The PDK used here is ASAP7 with modified .lib files: the timing, capacitance and power values were changed, while the .lef, .gds and wire RC files are unchanged. All results below are for the modified .lib, and differ from what the original PDK gives.

--- config.mk ---
export PLATFORM = asap7
export DESIGN_NAME = dnn_layer_sequencer
export DESIGN_NICKNAME = d
export VERILOG_FILES = /design/src/rtl/dnn_layer_sequencer.sv
export SDC_FILE = /design/constraint.sdc
export NUM_CORES = 1
export LEC_CHECK = 0
export ABC_AREA = 1
export BC_NLDM_LIB_FILES = /design/modified/asap7sc7p5t_AO_RVT_FF_nldm_211120.lib /design/modified/asap7sc7p5t_INVBUF_RVT_FF_nldm_220122.lib /design/modified/asap7sc7p5t_OA_RVT_FF_nldm_211120.lib /design/modified/asap7sc7p5t_SIMPLE_RVT_FF_nldm_211120.lib /design/modified/asap7sc7p5t_SEQ_RVT_FF_nldm_220123.lib
export BUFFER_PORTS_ARGS = -buffer_cell BUFx2_ASAP7_75t_R
export CAP_MARGIN = 10
export CORE_MARGIN = 0.75
export CORE_UTILIZATION = 35
export CORNER = BC
export CTS_BUF_LIST = BUFx8_ASAP7_75t_R
export DETAILED_ROUTE_END_ITERATION = 10
export HOLD_SLACK_MARGIN = 2.0
export PLACE_DENSITY = 0.6
export SYNTH_ARGS = -nofsm -noshare
export SYNTH_HDL_FRONTEND = slang
export SYNTH_SLANG_ARGS = --single-unit
--- constraint.sdc ---
# times in ps, capacitances in fF
create_clock -name clk -period 170 [get_ports clk]
set_input_delay 0 -clock clk [delete_from_list [all_inputs] [get_ports clk]]
set_output_delay 0 -clock clk [all_outputs]
set_load 1 [all_outputs]
--- src/rtl/dnn_layer_sequencer.sv ---
// dnn_layer_sequencer: loads an input grid row by row, steps a compute engine through five layers,
// ping-pongs the activation buffer and collects result beats for one frame.
module dnn_layer_sequencer #(
    parameter int ROW_NUM = 8,
    parameter int OUT_NUM = 8
) (
    input  logic                       clk,
    input  logic                       rst,
    input  logic                       en,
    input  logic                       input_grid_iv,
    output logic                       grid_we,
    output logic [$clog2(ROW_NUM)-1:0] grid_row_addr,
    output logic                       layer_start,
    output logic [2:0]                 layer_id,
    input  logic                       layer_done,
    output logic                       buf_sel,
    input  logic                       result_iv,
    output logic                       busy,
    output logic                       frame_done,
    output logic [1:0]                 err
);
    localparam int RW = $clog2(ROW_NUM);
    localparam int BW = $clog2(OUT_NUM);

    typedef enum logic [2:0] {
        IDLE       = 3'd0,
        INPUT_GRID = 3'd1,
        CONV_1     = 3'd2,
        CONV_2     = 3'd3,
        CONV_3     = 3'd4,
        CLASSIFY_1 = 3'd5,
        CLASSIFY_2 = 3'd6,
        OUTPUT     = 3'd7
    } state_t;

    state_t        state_q, state_d;
    logic [RW-1:0] row_q, row_d;
    logic [BW-1:0] beat_q, beat_d;
    logic          pend_q, pend_d;
    logic          buf_q, buf_d;
    logic [1:0]    err_q, err_d;
    logic          compute, loading;

    always_comb begin
        compute       = state_q >= CONV_1 && state_q <= CLASSIFY_2;
        loading       = state_q == IDLE || state_q == INPUT_GRID;
        grid_we       = !rst && en && input_grid_iv && loading;
        grid_row_addr = state_q == INPUT_GRID ? row_q : '0;
        layer_start   = pend_q && en;
        layer_id      = compute ? state_q : 3'd0;
        busy          = state_q != IDLE;
        frame_done    = en && result_iv && state_q == OUTPUT && beat_q == BW'(OUT_NUM - 1);
        buf_sel       = buf_q;
        err           = err_q;
    end

    always_comb begin
        state_d = state_q;
        row_d   = row_q;
        beat_d  = beat_q;
        pend_d  = pend_q;
        buf_d   = buf_q;
        err_d   = err_q;
        if (en) begin
            // a done seen while the start is still outstanding cannot belong to this layer
            if (layer_done && (!compute || pend_q)) err_d[0] = 1'b1;
            if (input_grid_iv && !loading) err_d[1] = 1'b1;
            if (state_q == IDLE) begin
                if (input_grid_iv) begin
                    state_d = INPUT_GRID;
                    row_d   = RW'(1);
                end
            end else if (state_q == INPUT_GRID) begin
                if (input_grid_iv) begin
                    state_d = row_q == RW'(ROW_NUM - 1) ? CONV_1 : INPUT_GRID;
                    row_d   = row_q == RW'(ROW_NUM - 1) ? '0 : row_q + RW'(1);
                    pend_d  = row_q == RW'(ROW_NUM - 1);
                end
            end else if (compute) begin
                if (pend_q) begin
                    pend_d = 1'b0;
                end else if (layer_done) begin
                    buf_d   = !buf_q;
                    state_d = state_q == CLASSIFY_2 ? OUTPUT : state_t'(state_q + 3'd1);
                    pend_d  = state_q != CLASSIFY_2;
                end
            end else if (result_iv) begin
                state_d = beat_q == BW'(OUT_NUM - 1) ? IDLE : OUTPUT;
                beat_d  = beat_q == BW'(OUT_NUM - 1) ? '0 : beat_q + BW'(1);
                buf_d   = beat_q == BW'(OUT_NUM - 1) ? 1'b0 : buf_q;
            end
        end
    end

    always_ff @(posedge clk or posedge rst) begin
        if (rst) begin
            state_q <= IDLE;
            row_q   <= '0;
            beat_q  <= '0;
            pend_q  <= 1'b0;
            buf_q   <= 1'b0;
            err_q   <= 2'b00;
        end else begin
            state_q <= state_d;
            row_q   <= row_d;
            beat_q  <= beat_d;
            pend_q  <= pend_d;
            buf_q   <= buf_d;
            err_q   <= err_d;
        end
    end
endmodule

--- asap7_excerpts/config.mk ---
# From asap7/config.mk (excerpt)
# The design's config.mk overrides what is set with ?=.
export DONT_USE_CELLS          = *x1p*_ASAP7* *xp*_ASAP7*
export DONT_USE_CELLS          += SDF* ICG*
export PLACE_DENSITY ?= 0.60
export MIN_ROUTING_LAYER       ?= M2
export MIN_CLK_ROUTING_LAYER   ?= M4
export MAX_ROUTING_LAYER       ?= M7
--- asap7_excerpts/tech.lef ---
# From asap7/lef/asap7_tech_1x_201209.lef (excerpt)
LAYER M1
  TYPE ROUTING ;
  DIRECTION VERTICAL ;
  PITCH 0.036 ;
  WIDTH 0.018 ;
END M1
LAYER M2
  TYPE ROUTING ;
  DIRECTION HORIZONTAL ;
  WIDTH 0.018 ;
  PITCH 0.045 0.036 ;
END M2
LAYER M3
  TYPE ROUTING ;
  DIRECTION VERTICAL ;
  PITCH 0.036 ;
  WIDTH 0.018 ;
END M3
LAYER M4
  TYPE ROUTING ;
  DIRECTION HORIZONTAL ;
  PITCH 0.048 ;
  WIDTH 0.024 ;
END M4
LAYER M5
  TYPE ROUTING ;
  DIRECTION VERTICAL ;
  PITCH 0.048 ;
  WIDTH 0.024 ;
END M5
LAYER M6
  TYPE ROUTING ;
  DIRECTION HORIZONTAL ;
  PITCH 0.064 ;
  WIDTH 0.032 ;
END M6
LAYER M7
  TYPE ROUTING ;
  DIRECTION VERTICAL ;
  PITCH 0.064 ;
  WIDTH 0.032 ;
  TYPE ROUTING ;
  DIRECTION VERTICAL ;
END M7
# From asap7/lef/asap7sc7p5t_28_R_1x_220121a.lef (excerpt)
SITE asap7sc7p5t
  CLASS CORE ;
  SIZE 0.054 BY 0.270 ;
END asap7sc7p5t
--- asap7_excerpts/setRC.tcl ---
# From asap7/setRC.tcl (excerpt)
# Resistance in kohm and capacitance in fF, per um of wire. Final timing uses extracted values instead.
set_layer_rc -layer M2 -resistance 4.62311E-02 -capacitance 1.84542E-01
set_layer_rc -layer M3 -resistance 3.63251E-02 -capacitance 1.53955E-01
set_layer_rc -layer M4 -resistance 2.03083E-02 -capacitance 1.89434E-01
set_layer_rc -layer M5 -resistance 1.93005E-02 -capacitance 1.71593E-01
set_layer_rc -layer M6 -resistance 1.18619E-02 -capacitance 1.76146E-01
set_layer_rc -layer M7 -resistance 1.25311E-02 -capacitance 1.47030E-01
set_wire_rc -signal -resistance 3.23151E-02 -capacitance 1.73323E-01
set_wire_rc -clock -resistance 5.13971E-02 -capacitance 1.44549E-01
--- asap7_excerpts/modified/cells.lib ---
/* modified .lib: these are not the original PDK's values */
/* An excerpt, not the whole library; the values are the modified ones that the flow read. Cells:
   for some kinds of gate, the type with the most total area after synthesis of the first run. Some
   cells of the worst setup path after synthesis of the first run are included. Some of that path's
   arcs have their delay table, with only the index points near the path's slews and loads. The
   other tables are samples, cut to their first index points. Units and nominal conditions, the same
   in each file, are given once. Other cells, attributes and tables are omitted. */
/* /design/modified/asap7sc7p5t_AO_RVT_FF_nldm_211120.lib (modified) */
library (asap7sc7p5t_AO_RVT_FF_nldm_211120) {
  delay_model : table_lookup;
  capacitive_load_unit (1,ff);
  leakage_power_unit : "1pW";
  time_unit : "1ps";
  voltage_unit : "1V";
  nom_voltage : 0.77;
  lu_table_template (delay_template_7x7_x1) {
    variable_1 : input_net_transition;
    variable_2 : total_output_net_capacitance;
  }
  cell (AO21x1_ASAP7_75t_R) {
    area : 0.08748;
    leakage_power () {
      value : 49.2091;
    }
    pin (Y) {
      direction : output;
      function : "(A1 * A2) + (B)";
      max_capacitance : 46.08;
      timing () {
        related_pin : "A1";
        timing_sense : positive_unate;
        timing_type : combinational;
        cell_fall (delay_template_7x7_x1) {
          index_1 ("5, 10, 20");
          index_2 ("0.72, 1.44");
          values ( \
            "19.9599, 23.0175", \
            "22.0494, 25.1052", \
            "26.0763, 29.1571" \
          );
        }
      }
    }
    pin (A1) {
      direction : input;
      capacitance : 0.533207;
    }
    pin (A2) {
      direction : input;
      capacitance : 0.545389;
    }
    pin (B) {
      direction : input;
      capacitance : 0.545638;
    }
  }
}
/* /design/modified/asap7sc7p5t_INVBUF_RVT_FF_nldm_220122.lib (modified) */
library (asap7sc7p5t_INVBUF_RVT_FF_nldm_211120) {
  lu_table_template (delay_template_7x7_x1) {
    variable_1 : input_net_transition;
    variable_2 : total_output_net_capacitance;
  }
  power_lut_template (power_template_7x7_x1) {
    variable_1 : input_transition_time;
    variable_2 : total_output_net_capacitance;
  }
  cell (BUFx6f_ASAP7_75t_R) {
    area : 0.1458;
    leakage_power () {
      value : 245.274;
    }
    pin (Y) {
      direction : output;
      function : "A";
      max_capacitance : 184.32;
      timing () {
        related_pin : "A";
        timing_sense : positive_unate;
        timing_type : combinational;
        cell_fall (delay_template_7x7_x1) {
          index_1 ("10, 20, 40, 80");
          index_2 ("2.88, 5.76");
          values ( \
            "19.1121, 21.4273", \
            "23.5101, 25.8611", \
            "29.8222, 32.3037", \
            "38.6762, 41.3746" \
          );
        }
      }
    }
    pin (A) {
      direction : input;
      capacitance : 0.906549;
    }
  }
  cell (INVx1_ASAP7_75t_R) {
    area : 0.04374;
    leakage_power () {
      value : 25.1145;
    }
    pin (Y) {
      direction : output;
      function : "!A";
      max_capacitance : 46.08;
      timing () {
        related_pin : "A";
        timing_sense : negative_unate;
        timing_type : combinational;
        cell_rise (delay_template_7x7_x1) {
          index_1 ("5, 10");
          index_2 ("0.72, 1.44, 2.88");
          values ( \
            "6.58952, 9.09509, 14.0014", \
            "8.46473, 11.2287, 16.1129" \
          );
        }
      }
      internal_power () {
        related_pin : "A";
        rise_power (power_template_7x7_x1) {
          index_1 ("5, 10");
          index_2 ("0.72, 1.44");
          values ( \
            "0.135819, 0.139881", \
            "0.130771, 0.133215" \
          );
        }
      }
    }
    pin (A) {
      direction : input;
      capacitance : 0.683716;
    }
  }
}
/* /design/modified/asap7sc7p5t_OA_RVT_FF_nldm_211120.lib (modified) */
library (asap7sc7p5t_OA_RVT_FF_nldm_211120) {
  lu_table_template (delay_template_7x7_x1) {
    variable_1 : input_net_transition;
    variable_2 : total_output_net_capacitance;
  }
  cell (OAI21x1_ASAP7_75t_R) {
    area : 0.11664;
    leakage_power () {
      value : 65.9337;
    }
    pin (Y) {
      direction : output;
      function : "(!A1 * !A2) + (!B)";
      max_capacitance : 46.08;
      timing () {
        related_pin : "A1";
        timing_sense : negative_unate;
        timing_type : combinational;
        cell_rise (delay_template_7x7_x1) {
          index_1 ("5, 10");
          index_2 ("0.72, 1.44");
          values ( \
            "8.08155, 10.1124", \
            "9.67729, 11.6763" \
          );
        }
      }
    }
    pin (A1) {
      direction : input;
      capacitance : 1.23921;
    }
    pin (A2) {
      direction : input;
      capacitance : 1.07892;
    }
    pin (B) {
      direction : input;
      capacitance : 1.37889;
    }
  }
}
/* /design/modified/asap7sc7p5t_SIMPLE_RVT_FF_nldm_211120.lib (modified) */
library (asap7sc7p5t_SIMPLE_RVT_FF_nldm_250407) {
  lu_table_template (delay_template_7x7) {
    variable_1 : input_net_transition;
    variable_2 : total_output_net_capacitance;
  }
  power_lut_template (power_template_7x7) {
    variable_1 : input_transition_time;
    variable_2 : total_output_net_capacitance;
  }
  cell (AND2x2_ASAP7_75t_R) {
    area : 0.08748;
    cell_leakage_power : 81.3367;
    leakage_power () {
      value : 81.3367;
    }
    pin (Y) {
      direction : output;
      function : "(A * B)";
      max_capacitance : 92.16;
      timing () {
        related_pin : "A";
        timing_sense : positive_unate;
        timing_type : combinational;
        cell_rise (delay_template_7x7) {
          index_1 ("5, 10");
          index_2 ("1.44, 2.88, 5.76");
          values ( \
            "19.3509, 22.6644, 28.3801", \
            "20.6426, 23.9529, 29.6611" \
          );
        }
      }
    }
    pin (A) {
      direction : input;
      capacitance : 0.565527;
    }
    pin (B) {
      direction : input;
      capacitance : 0.577011;
    }
  }
  cell (NAND2x1_ASAP7_75t_R) {
    area : 0.08748;
    cell_leakage_power : 44.5439;
    leakage_power () {
      value : 44.5439;
    }
    pin (Y) {
      direction : output;
      function : "(!A) + (!B)";
      max_capacitance : 46.08;
      internal_power () {
        related_pin : "B";
        rise_power (power_template_7x7) {
          index_1 ("5, 10");
          index_2 ("0.72, 1.44, 2.88");
          values ( \
            "0.230503, 0.252014, 0.271697", \
            "0.210232, 0.228896, 0.250604" \
          );
        }
      }
    }
    pin (A) {
      direction : input;
      capacitance : 0.895553;
    }
    pin (B) {
      direction : input;
      capacitance : 0.896856;
    }
  }
  cell (NAND2x2_ASAP7_75t_R) {
    area : 0.1458;
    pin (Y) {
      direction : output;
      function : "(!A) + (!B)";
      max_capacitance : 92.16;
      timing () {
        related_pin : "A";
        timing_sense : negative_unate;
        timing_type : combinational;
        cell_rise (delay_template_7x7) {
          index_1 ("5, 10, 20");
          index_2 ("2.88, 5.76, 11.52");
          values ( \
            "7.97029, 11.1818, 17.496", \
            "9.33037, 12.5623, 18.8959", \
            "12.017, 15.3889, 21.7423" \
          );
        }
      }
    }
    pin (A) {
      direction : input;
      capacitance : 1.74224;
    }
    pin (B) {
      direction : input;
      capacitance : 1.84406;
    }
  }
  cell (NOR2x1_ASAP7_75t_R) {
    area : 0.08748;
    cell_leakage_power : 24.7714;
    leakage_power () {
      value : 24.7714;
    }
    pin (Y) {
      direction : output;
      function : "(!A * !B)";
      max_capacitance : 46.08;
    }
    pin (A) {
      direction : input;
      capacitance : 0.926024;
    }
    pin (B) {
      direction : input;
      capacitance : 0.938561;
    }
  }
  cell (NOR2x2_ASAP7_75t_R) {
    area : 0.1458;
    pin (Y) {
      direction : output;
      function : "(!A * !B)";
      max_capacitance : 92.16;
      timing () {
        related_pin : "B";
        timing_sense : negative_unate;
        timing_type : combinational;
        cell_fall (delay_template_7x7) {
          index_1 ("10, 20, 40");
          index_2 ("1.44, 2.88, 5.76, 11.52");
          values ( \
            "10.8106, 13.7801, 19.0677, 29.3175", \
            "13.4025, 17.3295, 23.6202, 34.0185", \
            "16.8704, 21.9751, 30.1993, 43.0854" \
          );
        }
      }
    }
    pin (A) {
      direction : input;
      capacitance : 1.79206;
    }
    pin (B) {
      direction : input;
      capacitance : 1.89259;
    }
  }
  cell (OR4x1_ASAP7_75t_R) {
    area : 0.10206;
    cell_leakage_power : 52.5834;
    leakage_power () {
      value : 52.5834;
    }
    pin (Y) {
      direction : output;
      function : "(A) + (B) + (C) + (D)";
      max_capacitance : 46.08;
      timing () {
        related_pin : "A";
        timing_sense : positive_unate;
        timing_type : combinational;
        cell_rise (delay_template_7x7) {
          index_1 ("5, 10, 20");
          index_2 ("0.72, 1.44, 2.88");
          values ( \
            "10.0691, 12.1481, 16.0471", \
            "11.5078, 13.5893, 17.4997", \
            "13.491, 15.614, 19.5577" \
          );
        }
      }
    }
    pin (A) {
      direction : input;
      capacitance : 0.453282;
    }
    pin (B) {
      direction : input;
      capacitance : 0.423415;
    }
    pin (C) {
      direction : input;
      capacitance : 0.42251;
    }
    pin (D) {
      direction : input;
      capacitance : 0.435006;
    }
  }
  cell (TIEHIx1_ASAP7_75t_R) {
    area : 0.04374;
    cell_leakage_power : 0.389181;
    leakage_power () {
      value : 0.389181;
    }
    pin (H) {
      direction : output;
      function : "1";
    }
  }
  cell (XOR2x2_ASAP7_75t_R) {
    area : 0.16038;
    cell_leakage_power : 86.746;
    leakage_power () {
      value : 86.746;
    }
    pin (Y) {
      direction : output;
      function : "(A * !B) + (!A * B)";
      max_capacitance : 92.16;
      timing () {
        related_pin : "A";
        timing_sense : non_unate;
        timing_type : combinational;
        cell_rise (delay_template_7x7) {
          index_1 ("5, 10, 20");
          index_2 ("1.44, 2.88");
          values ( \
            "21.8279, 24.2709", \
            "23.2145, 25.6613", \
            "25.6259, 28.0747" \
          );
        }
      }
    }
    pin (A) {
      direction : input;
      capacitance : 0.846452;
    }
    pin (B) {
      direction : input;
      capacitance : 0.919479;
    }
  }
}
/* /design/modified/asap7sc7p5t_SEQ_RVT_FF_nldm_220123.lib (modified) */
library (asap7sc7p5t_SEQ_RVT_FF_nldm_220123) {
  lu_table_template (delay_template_7x7) {
    variable_1 : input_net_transition;
    variable_2 : total_output_net_capacitance;
  }
  power_lut_template (passive_power_template_7x1) {
    variable_1 : input_transition_time;
  }
  cell (DFFASRHQNx1_ASAP7_75t_R) {
    area : 0.37908;
    leakage_power () {
      value : 139.19;
    }
    pin (QN) {
      direction : output;
      function : "IQN";
      max_capacitance : 46.08;
      timing () {
        related_pin : "CLK";
        timing_sense : non_unate;
        timing_type : rising_edge;
        cell_fall (delay_template_7x7) {
          index_1 ("5, 10");
          index_2 ("0.72, 1.44");
          values ( \
            "49.6705, 54.9994", \
            "51.7543, 57.0899" \
          );
        }
      }
    }
    pin (CLK) {
      direction : input;
      capacitance : 0.407553;
      internal_power () {
        when : "(!D * !RESETN * !SETN * !QN)";
        rise_power (passive_power_template_7x1) {
          index_1 ("5, 10, 20");
          values ( \
            "0.4014, 0.395592, 0.389966" \
          );
        }
      }
    }
    pin (D) {
      direction : input;
      capacitance : 0.504977;
    }
    pin (RESETN) {
      direction : input;
      capacitance : 0.650356;
    }
    pin (SETN) {
      direction : input;
      capacitance : 0.943213;
    }
    ff (IQN,IQNN) {
      clear : "!SETN";
      clocked_on : "CLK";
      next_state : "!D";
      preset : "!RESETN";
    }
  }
}
Results with the modified .lib:
The excerpt's cells in the synthesized netlist of the first run
{"lib_cell": "DFFASRHQNx1", "n": 13, "total_area_um2": 4.928}
{"lib_cell": "NAND2x1", "n": 39, "total_area_um2": 3.412}
{"lib_cell": "INVx1", "n": 26, "total_area_um2": 1.137}
{"lib_cell": "XOR2x2", "n": 5, "total_area_um2": 0.802}
{"lib_cell": "OAI21x1", "n": 5, "total_area_um2": 0.583}
{"lib_cell": "AO21x1", "n": 5, "total_area_um2": 0.437}
{"lib_cell": "BUFx6f", "n": 3, "total_area_um2": 0.437}
{"lib_cell": "NAND2x2", "n": 3, "total_area_um2": 0.437}
{"lib_cell": "OR4x1", "n": 3, "total_area_um2": 0.306}
{"lib_cell": "NOR2x1", "n": 2, "total_area_um2": 0.175}
{"lib_cell": "NOR2x2", "n": 1, "total_area_um2": 0.146}
{"lib_cell": "AND2x2", "n": 1, "total_area_um2": 0.087}
{"lib_cell": "TIEHIx1", "n": 1, "total_area_um2": 0.044}
{"lib_cell": "types not in the excerpt (7)", "n": 22, "total_area_um2": 2.814}
{"lib_cell": "all cells", "n": 129, "total_area_um2": 15.746}

Slew, load and delay along the worst setup path after synthesis of the first run
OpenSTA, ideal clock, no wires.
{"block": "synth_path_start", "path_type": "reg2reg", "launch_clk_at_ps": 0.0}
{"lib_cell": "DFFASRHQNx1", "arc": "CLK->QN", "edge_in_out": "rise->fall", "input_slew_ps": 0.0, "load_cap_fF": 0.90, "cell_delay_ps": 48.9}
{"lib_cell": "BUFx6f", "arc": "A->Y", "edge_in_out": "fall->fall", "input_slew_ps": 21.2, "load_cap_fF": 5.53, "cell_delay_ps": 26.0}
{"lib_cell": "NAND2x2", "arc": "A->Y", "edge_in_out": "fall->rise", "input_slew_ps": 12.2, "load_cap_fF": 10.37, "cell_delay_ps": 18.2}
{"lib_cell": "NOR2x2", "arc": "B->Y", "edge_in_out": "rise->fall", "input_slew_ps": 29.9, "load_cap_fF": 5.65, "cell_delay_ps": 26.6}
{"lib_cell": "NAND2x1", "arc": "B->Y", "edge_in_out": "fall->rise", "input_slew_ps": 31.7, "load_cap_fF": 0.90, "cell_delay_ps": 10.5}
{"lib_cell": "NAND2x1", "arc": "B->Y", "edge_in_out": "rise->fall", "input_slew_ps": 11.7, "load_cap_fF": 1.59, "cell_delay_ps": 7.1}
{"lib_cell": "AO21x1", "arc": "A1->Y", "edge_in_out": "fall->fall", "input_slew_ps": 9.2, "load_cap_fF": 0.90, "cell_delay_ps": 22.5}
{"lib_cell": "NAND2x1", "arc": "B->Y", "edge_in_out": "fall->rise", "input_slew_ps": 12.0, "load_cap_fF": 0.50, "cell_delay_ps": 6.2}
{"block": "synth_capture", "arrival_ps": 166.1, "t_required_ps": 150.0, "path_slack_ps": -16.2}

Results with the modified .lib:
==> reports/metrics.cfg, run 1 <==
[logic_synthesis]
synth_common_cells = NAND2x1_ASAP7_75t_R, INVx1_ASAP7_75t_R, DFFASRHQNx1_ASAP7_75t_R
synth-async-reset-ratio = 1.000
syn-cell-area_um2 = 15.75
area_share_of_xor_xnor_cells_in_the_synthesized_design = 0.05093
synth-warning-count = 1
post_synth_main_area_contributors = DFFASRHQNx1_ASAP7_75t_R, NAND2x1_ASAP7_75t_R, NAND3x1_ASAP7_75t_R
ys_ff_latch = 13
basic_gate_share_of_the_synthesized_area_counting_and_or_nand_and_nor_cells = 0.4333
combinational_family_with_the_most_area_after_synthesis = simple AND/OR/NAND/NOR gates
synth.most_common_cell = NAND2x1_ASAP7_75t_R
postSynth.topFlopCell = DFFASRHQNx1_ASAP7_75t_R
cells_after_synth = 129
post-synth-top-area-cell = DFFASRHQNx1_ASAP7_75t_R
synthDominantCellAreaShare = 0.3130
seq_area_frac_synth = 0.3130
synth_compound_gate_area_share = 0.07222
synth_area_per_cell_um2 = 0.1221
adder_and_majority_gate_portion_of_the_synthesized_area = 0
netlist-cell-type-count = 20

[pwr]
power.total_uw = 1166
pwr-share-seq = 0.215
power-per-cell-area_mw_per_mm2 = 49260
power.internal_uw = 776.6
switching_share = 0.3341
leakagePower_uw = 0.01143
max-vdd-ir-drop_mv = 11.04
power_frac_comb = 0.631
power.net_switching_uw = 389.7
pwr-share-clk = 0.155

[die]
num_rows = 24
fp.dieArea_um2 = 67.35
placeableCoreArea_um2 = 43.39
initial_utilization = 0.3629
die_h_um = 8.207
ioPinCount = 19
die_width_um = 8.207

[placement]
dp_hpwl_um = 242.5
port_buffers = 18
weighted_congestion_at_the_end_of_routability_driven_global_placement = 0.5164

[finish]
fillCellCount = 231
syn_to_final_growth_pct = 50.37
layout.nets = 207
final_layout_size_suffix_gt1_frac = 0.4300
antennaDiodeCount = 0

[routing]
drc = 0
detail_route.first_pass.iterations = 2
finalWirelength_um = 305
initial_drc_count = 2
drt-vias-per-instance = 4.988
routedWlPerCell_um = 1.230
antenna_violating_nets_post_route = 0
vias = 1237

[job]
timing.max_cap.violations = 0

[timing]
worst_slew_margin_rel = 0.8324
maxSlewViolCount = 0
grt_setup_unrepaired = yes
upper_clock_frequency_limit_mhz = 4581
timing_worst_slew_pin_value_ps = 53.63
setup_viol_count_final = 21
fin_hold_ws_ps = 3.585
final_period_util = 1.284
finalClockSkew_ps = 1.164
hold_viol = 0
period_minus_slack_ps = 218.3
layout_setup_ws_ps = -48.29

[setup_path]
cp_max_fo = 4
worstSetupEndpointType = primary output
worst_ep_arrival_time_ps = 218
startpoint_type = flop
critPathRequiredTime_ps = 170
worst-setup-path-type = flop to primary output

[worst_hold_path]
hold_class = input pin to flop

[grt]
first_pass_grt_wire_length_um = 532
grt_util_all_layers = 0.06280
grt_pass1_vias = 1298
grt_start_max_net_pins = 14
globalRouteOverflowTotal = 0

[clock_network]
h-tree-depth = 1
tritoncts = done
cts_num_sinks = 13
cts.root.buffer_cell = BUFx8_ASAP7_75t_R
skew_pair_late_insertion_delay_ps = 47
cts_buffers = 3
clockBufferDepth = 2
clkTransAtPathRegs_ps = 13

[outcome]
violations = setup timing
status = finished, violations left

-- per-layer routing --
metal	GRT usage	wire, µm	up-vias
M1	-	-	507
M2	0.1319	120	665
M3	0.1349	160	49
M4	0.01599	15	16
M5	0.02073	8	0
M6	0	0	0
M7	0	0	-
-- worst paths after layout --
check,start,endpoint,slack [ps],cells past startpoint
worst max-delay path,state_q[1]$_DFFE_PP0P_,grid_row_addr[0],-48,5
worst min-delay path,en,pend_q$_DFFE_PP0P_,4,4
worst max register to register,state_q[1]$_DFFE_PP0P_,state_q[0]$_DFFE_PP0P_,-39,9
worst min register to register,err[0]$_DFFE_PP0P_,err[0]$_DFFE_PP0P_,47,1
max in group asynchronous,rst,buf_sel$_DFFE_PP0P_,144,5
min in group asynchronous,rst,pend_q$_DFFE_PP0P_,12,5
-- final cells by class --
type                            instances  area, µm²  area share
Clock buffer                            4     0.6998     0.02956
Tap cell                               48      1.400     0.05911
Tie cell                               13     0.5686     0.02401
Timing Repair Buffer                   59      5.424      0.2291
Inverter                               32      1.575     0.06650
Sequential cell                        13      4.928      0.2081
Multi-Input combinational cell         79      9.083      0.3836
-- cells by family (layout without fill, tap and decap cells) --
group,Yosys count,count (layout)
AND/OR/NAND/NOR,63,63
buffers and inverters,36,95
other,1,13
XOR/XNOR,5,5
AO/OA/AOI/OAI,11,11
flip-flops,13,13
-- power by group through the flow --
stage | Clock [µW] | Sequential [µW] | Combinational (µW)
6_report | 180 | 251 | 735
5_1_grt | 187 | 254 | 770
4_1_cts | 182 | 251 | 722
3_5_place_dp | 0 | 253 | 625
3_3_place_gp | 0 | 251 | 620
2_1_floorplan | 0 | 244 | 408
-- repair_timing --
action                     in CTS  in global routing
hold endpoints to repair       23                  0
hold buffers                    9                  0
setup endpoints to repair      21                 21
gates resized for setup        15                  5
setup buffers                  12                  0
pin swaps                      11                  3
gates cloned                    0                  0
-- sequential cells by signal, indices dropped and copies added, names as in the netlist --
name	count
buf_sel	1
state_q	3
pend_q	1
err	2
row_q	3
beat_q	3
-- per-stage QoR --
stage	utilization	cells	setup TNS [ps]	worst slack (ps)	cell area [µm²]
2_1_floorplan	-	141	-67.54	-16.18	16.32
3_3_place_gp	0.4741	224	-164.4	-23.56	20.57
3_5_place_dp	0.4741	224	-194.0	-26.22	20.57
4_1_cts	0.5383	248	-682.0	-47.13	23.36
5_1_grt	0.5457	248	-848.3	-55.19	23.68
6_report	0.5457	248	-708.0	-48.29	23.68
-- cell usage in the layout (no fill, tap or decap) --
| cell | count |
|---|---|
| BUFx4f_ASAP7_75t_R | 2 |
| NOR2x1_ASAP7_75t_R | 2 |
| NAND2x2_ASAP7_75t_R | 3 |
| NAND3x1_ASAP7_75t_R | 9 |
| AND2x4_ASAP7_75t_R | 1 |
| INVx2_ASAP7_75t_R | 7 |
| OR5x1_ASAP7_75t_R | 1 |
| OR2x2_ASAP7_75t_R | 1 |
| INVx1_ASAP7_75t_R | 23 |
| BUFx8_ASAP7_75t_R | 4 |
| NAND3x2_ASAP7_75t_R | 3 |
| AO21x1_ASAP7_75t_R | 5 |
| BUFx6f_ASAP7_75t_R | 8 |
| BUFx3_ASAP7_75t_R | 31 |
| NAND2x1_ASAP7_75t_R | 39 |
| OAI21x1_ASAP7_75t_R | 5 |
| XOR2x2_ASAP7_75t_R | 5 |
| AOI21x1_ASAP7_75t_R | 1 |
| NOR2x2_ASAP7_75t_R | 1 |
| INVx4_ASAP7_75t_R | 1 |
| INVx3_ASAP7_75t_R | 1 |
| BUFx2_ASAP7_75t_R | 18 |
| OR4x1_ASAP7_75t_R | 3 |
| TIEHIx1_ASAP7_75t_R | 13 |
| DFFASRHQNx1_ASAP7_75t_R | 13 |
-- critical path: stages, from the launching register on --
cell                     delay (ps)
DFFASRHQNx1_ASAP7_75t_R          75
NAND2x2_ASAP7_75t_R              20
NOR2x2_ASAP7_75t_R               17
BUFx6f_ASAP7_75t_R               23
AND2x4_ASAP7_75t_R               19
BUFx6f_ASAP7_75t_R               16
No activity file was read; power rests on OpenSTA's default activity.
==> inputs of run 2 (changes only) <==
--- a/config.mk
+++ b/config.mk
@@ -9,13 +9,14 @@
 export BC_NLDM_LIB_FILES = /design/modified/asap7sc7p5t_AO_RVT_FF_nldm_211120.lib /design/modified/asap7sc7p5t_INVBUF_RVT_FF_nldm_220122.lib /design/modified/asap7sc7p5t_OA_RVT_FF_nldm_211120.lib /design/modified/asap7sc7p5t_SIMPLE_RVT_FF_nldm_211120.lib /design/modified/asap7sc7p5t_SEQ_RVT_FF_nldm_220123.lib
 export BUFFER_PORTS_ARGS = -buffer_cell BUFx2_ASAP7_75t_R
 export CAP_MARGIN = 10
-export CORE_MARGIN = 0.75
+export CORE_MARGIN = 1
 export CORE_UTILIZATION = 35
 export CORNER = BC
 export CTS_BUF_LIST = BUFx8_ASAP7_75t_R
 export DETAILED_ROUTE_END_ITERATION = 10
 export HOLD_SLACK_MARGIN = 2.0
 export PLACE_DENSITY = 0.6
+export SETUP_SLACK_MARGIN = 20.0
 export SYNTH_ARGS = -nofsm -noshare
 export SYNTH_HDL_FRONTEND = slang
 export SYNTH_SLANG_ARGS = --single-unit
Results with the modified .lib:
==> reports/metrics.cfg, run 2 (synthesis gave the netlist of run 1 again) <==
[finish]
final-instance-count-excl-fill = 260
layout.nets = 219
final_layout_size_suffix_gt1_frac = 0.4906
mostFrequentLayoutCells = NAND2x1_ASAP7_75t_R, BUFx3_ASAP7_75t_R, INVx1_ASAP7_75t_R
antennaDiodeCount = 0
reg.largest.list = beat_q x3, row_q x3, state_q x3
syn_to_final_growth_pct = 61.95
fillCellCount = 225

[setup_path]
setup.reg_to_reg.worst_slack_ps = -47
crit_top_cell = BUFx6f_ASAP7_75t_R
crit_path_cell_chain = BUFx6f -> NAND2x2 -> NOR2x2 -> BUFx6f -> AND2x4 -> BUFx6f
worstSetupEndpointType = primary output
cp_max_fo = 4
worst_path_largest_cell_delay_ps = 62
worst_ep_arrival_time_ps = 221
critPathSlowestCell = DFFASRHQNx1_ASAP7_75t_R
critPathRequiredTime_ps = 170
worst-setup-path-type = flop to primary output
startpoint_type = flop

[clock_network]
cts.root.buffer_cell = BUFx8_ASAP7_75t_R
clockBufferDepth = 2
clkTransAtPathRegs_ps = 13
h-tree-depth = 1
cts_num_sinks = 13
cts_buffers = 3
skew_pair_late_insertion_delay_ps = 47
tritoncts = done

[timing]
hold_viol = 0
upper_clock_frequency_limit_mhz = 4529
setup_viol_count_final = 23
timing_worst_slew_pin_value_ps = 49.76
fin_hold_ws_ps = 2.863
period_minus_slack_ps = 220.8
final_period_util = 1.299
grt_setup_unrepaired = yes
maxSlewViolCount = 0
worst_slew_margin_rel = 0.8445
layout_setup_ws_ps = -50.80
finalClockSkew_ps = 1.153

[die]
initial_utilization = 0.3658
num_rows = 24
placeableCoreArea_um2 = 43.04
die_width_um = 8.707
die_h_um = 8.707
fp.dieArea_um2 = 75.81
ioPinCount = 19

[outcome]
violations = setup timing
status = finished, violations left

[routing]
drt-vias-per-instance = 5.062
routedWlPerCell_um = 1.346
antenna_violating_nets_post_route = 0
vias = 1316
finalWirelength_um = 350
detail_route.first_pass.iterations = 2
drc = 0
initial_drc_count = 19

[pwr]
leakagePower_uw = 0.01335
power-per-cell-area_mw_per_mm2 = 51410
max-vdd-ir-drop_mv = 9.499

[placement]
placed_cells = 229
port_buffers = 18
dp_hpwl_um = 246.7
weighted_congestion_at_the_end_of_routability_driven_global_placement = 0.4826

[job]
timing.max_cap.violations = 0

[worst_hold_path]
hold_class = input pin to flop

[grt]
grt_start_max_net_pins = 14
grt_util_all_layers = 0.05986
globalRouteOverflowTotal = 0
first_pass_grt_wire_length_um = 577
grt_pass1_vias = 1344

==> run 2: cell types whose count changed in the layout (fill, tap and decap cells not counted), sizes merged <==
| cell | before | now |
|---|---|---|
| BUF | 63 | 75 |
==> run 2: final timing paths <==
kind | start | to | cells after the start
max | state_q[1]$_DFFE_PP0P_ | grid_row_addr[0] | 6
min | input_grid_iv | row_q[2]$_DFFE_PP0P_ | 5
max reg2reg | state_q[2]$_DFFE_PP0P_ | buf_sel$_DFFE_PP0P_ | 11
min reg2reg | err[0]$_DFFE_PP0P_ | err[0]$_DFFE_PP0P_ | 1
max in group asynchronous | rst | buf_sel$_DFFE_PP0P_ | 5
min in group asynchronous | rst | row_q[0]$_DFFE_PP0P_ | 5
==> run 2: per-layer routing <==
metal  vias to the layer above  global-route usage  wire, µm
M1                         533                   -         -
M2                         712              0.1164       126
M3                          55              0.1335       188
M4                          16             0.01729        23
M5                           0             0.02036        13
M6                           0                   0         0
M7                           -                   0         0
==> run 2: report_power, final <==
part	total, µW	switching (µW)	internal [µW]
clock	181	36.4	145
sequential	245	32.3	213
combinational	885	355	529
==> run 2: what timing repair did <==
item / CTS / global route
endpoints found under the setup margin: 23 / 24
hold endpoints to repair: 23 / 0
hold buffers: 9 / 0
gates resized for setup: 32 / 4
setup buffers: 16 / 2
pin swaps: 13 / 9
==> run 2: cell type report <==
cell class                      count  area (µm²)  share of cell area
Tie cell                           13      0.5686             0.02230
Sequential cell                    13       4.928              0.1933
Timing Repair Buffer               71       6.896              0.2704
Clock buffer                        4      0.6998             0.02744
Multi-Input combinational cell     79       9.317              0.3654
Inverter                           32       1.691             0.06632
Tap cell                           48       1.400             0.05489
==> run 2: worst max-delay path: cells and delay by family, from the launching register on <==
family                 cells  cell delay (ps)
buffers and inverters      3               65
flip-flops                 1               62
AND/OR/NAND/NOR            3               45
==> run 2: through the flow <==
stage                     setup slack [ps]  utilization  power, µW  TNS (ps)  cell area (µm²)
after floorplan                     -16.18            -      655.6    -67.33            16.36
after global placement              -24.65       0.4892      908.2    -197.4            21.05
after detailed placement            -28.55       0.4892      912.8    -242.9            21.05
after CTS                           -50.24       0.5847       1277    -764.1            25.17
after global routing                -56.22       0.5925       1349    -949.8            25.50
final                               -50.80       0.5925       1311    -816.0            25.50
==> inputs of run 3 (changes only) <==
--- a/config.mk
+++ b/config.mk
@@ -10,12 +10,12 @@
 export BUFFER_PORTS_ARGS = -buffer_cell BUFx2_ASAP7_75t_R
 export CAP_MARGIN = 10
 export CORE_MARGIN = 1
-export CORE_UTILIZATION = 35
+export CORE_UTILIZATION = 53
 export CORNER = BC
 export CTS_BUF_LIST = BUFx8_ASAP7_75t_R
 export DETAILED_ROUTE_END_ITERATION = 10
 export HOLD_SLACK_MARGIN = 2.0
-export PLACE_DENSITY = 0.6
+export PLACE_DENSITY = 0.82
 export SETUP_SLACK_MARGIN = 20.0
 export SYNTH_ARGS = -nofsm -noshare
 export SYNTH_HDL_FRONTEND = slang
Results with the modified .lib:
==> reports/metrics.cfg, run 3 (synthesis gave the netlist of run 1 again) <==
[outcome]
status = finished, violations left
violations = setup timing

[routing]
drc = 0
detail_route.first_pass.iterations = 3
drt-vias-per-instance = 5.640
vias = 1410
initial_drc_count = 12
finalWirelength_um = 473
antenna_violating_nets_post_route = 0
routedWlPerCell_um = 1.892

[pwr]
power.net_switching_uw = 464.3
pwr-share-seq = 0.182
switching_share = 0.3409
pwr-share-clk = 0.133
leakagePower_uw = 0.01383
max-vdd-ir-drop_mv = 31.98
power.internal_uw = 897.6
power-per-cell-area_mw_per_mm2 = 53040
power_frac_comb = 0.685

[clock_network]
skew_pair_late_insertion_delay_ps = 47
cts_buffers = 3
tritoncts = done
clockBufferDepth = 2
cts.root.buffer_cell = BUFx8_ASAP7_75t_R
cts_num_sinks = 13
h-tree-depth = 1
clkTransAtPathRegs_ps = 13

[grt]
grt_start_max_net_pins = 14
grt_pass1_vias = 1372
globalRouteOverflowTotal = 0
grt_util_m2 = 0.1903
first_pass_grt_wire_length_um = 672
grt_util_all_layers = 0.09451
grt_util_m3 = 0.2211
global_route.usage.m4 = 0.01667
global_route.peak_usage_layer = M3

[timing]
finalSetupTns_ps = -883.3
grt_setup_unrepaired = yes
hold_viol = 0
worst_slew_margin_rel = 0.8380
maxSlewViolCount = 0
timing_worst_slew_pin_value_ps = 51.85
final_period_util = 1.327
period_minus_slack_ps = 225.5
layout_setup_ws_ps = -55.51
setup_viol_count_final = 23
upper_clock_frequency_limit_mhz = 4434
finalClockSkew_ps = 0.8777

[setup_path]
worstSetupEndpointType = flop
crit_path_cell_chain = INVx2 -> BUFx6f -> NAND3x2 -> BUFx6f -> INVx3 -> NAND2x2 -> NAND3x1 -> INVx2 -> NAND2x1 -> NAND2x1 -> NAND2x1
startpoint_type = flop
critPathSlowestCell = DFFASRHQNx1_ASAP7_75t_R
worst_path_largest_cell_delay_ps = 74
path_delay_family = buffers and inverters
rr_worst_depth = 11
worst_ep_arrival_time_ps = 256
worst-setup-path-type = flop to flop
path_buf_inv = 5
critPathRequiredTime_ps = 200
cp_num_cells = 11
crit_top_cell = NAND2x1_ASAP7_75t_R
cp_max_fo = 4

[die]
die_width_um = 7.450
initial_utilization = 0.5684
num_rows = 19
placeableCoreArea_um2 = 27.70
ioPinCount = 19
die_h_um = 7.450
fp.dieArea_um2 = 55.50

[finish]
reg.largest.list = beat_q x3, row_q x3, state_q x3
final-seq-area_um2 = 4.928
mostFrequentLayoutCells = BUFx3_ASAP7_75t_R, NAND2x1_ASAP7_75t_R, BUFx6f_ASAP7_75t_R
layout.nets = 219
final_layout_size_suffix_gt1_frac = 0.5189
fillCellCount = 69
syn_to_final_growth_pct = 63.06
multiInputGateArea_um2 = 9.492
mostFrequentLayoutCell = BUFx3_ASAP7_75t_R
antennaDiodeCount = 0

[job]
timing.max_cap.violations = 0

[worst_hold_path]
hold_class = input pin to flop
worst_hold_path.num_cells = 4

[placement]
weighted_congestion_at_the_end_of_routability_driven_global_placement = 0.4879
port_buffers = 18
preCtsSetupSlack_ps = -22.56
dp_hpwl_um = 250.5

[run 3: routing by layer]
layer	up-vias	routed length (µm)
M7	-	0
M4	20	40
M5	0	19
M3	108	260
M6	0	0
M2	751	153
M1	531	-
[run 3: cell type report]
type / instances / share of cell area
repair buffers: 71 / 0.2777
clock buffers: 4 / 0.02726
well taps: 38 / 0.04316
inverters: 32 / 0.06814
flip-flops and latches: 13 / 0.1919
tie cells: 13 / 0.02215
multi-input cells: 79 / 0.3697
[run 3: metrics by stage]
| stage | std cells | hold slack (ps) | utilization | cell area (µm²) | total power [µW] |
|---|---|---|---|---|---|
| finish | 250 | 5.908 | 0.9268 | 25.68 | 1362 |
| global route | 250 | 7.473 | 0.9268 | 25.68 | 1389 |
| CTS | 242 | 3.020 | 0.8737 | 24.20 | 1244 |
| detailed placement | 217 | 29.03 | 0.7453 | 20.65 | 909.8 |
| global placement | 217 | 27.94 | 0.7453 | 20.65 | 896.5 |
| floorplan | 141 | -2.993 | - | 16.36 | 655.6 |
[run 3: path summary, 6_finish.rpt]
check | startpoint | endpoint | slack [ps]
worst max register to register | state_q[2]$_DFFE_PP0P_ | buf_sel$_DFFE_PP0P_ | -56
max in group asynchronous | rst | err[1]$_DFFE_PP0P_ | 141
worst max-delay path | state_q[2]$_DFFE_PP0P_ | buf_sel$_DFFE_PP0P_ | -56
worst min register to register | err[0]$_DFFE_PP0P_ | err[0]$_DFFE_PP0P_ | 47
min in group asynchronous | rst | row_q[0]$_DFFE_PP0P_ | 15
worst min-delay path | en | pend_q$_DFFE_PP0P_ | 6
[run 3: repair_timing]
item,CTS,global route
hold endpoints to repair,23,0
setup buffers,12,9
pin swaps,11,13
hold buffers,9,0
gates resized for setup,25,21
setup endpoints to repair,23,24
[run 3: worst min-delay path, delay by kind of cell]
kind	cells	cell delay (ps)
buffers and inverters	2	41
AOI/OAI and AO/OA	1	24
and+or+nand+nor	1	5
[run 3: power by group through the flow]
| stage | combinational, µW | clock, µW | sequential [µW] |
|---|---|---|---|
| after floorplan | 412 | 0 | 244 |
| after global placement | 650 | 0 | 247 |
| after detailed placement | 661 | 0 | 249 |
| after CTS | 817 | 181 | 246 |
| after global routing | 955 | 185 | 250 |
| final | 932 | 182 | 248 |
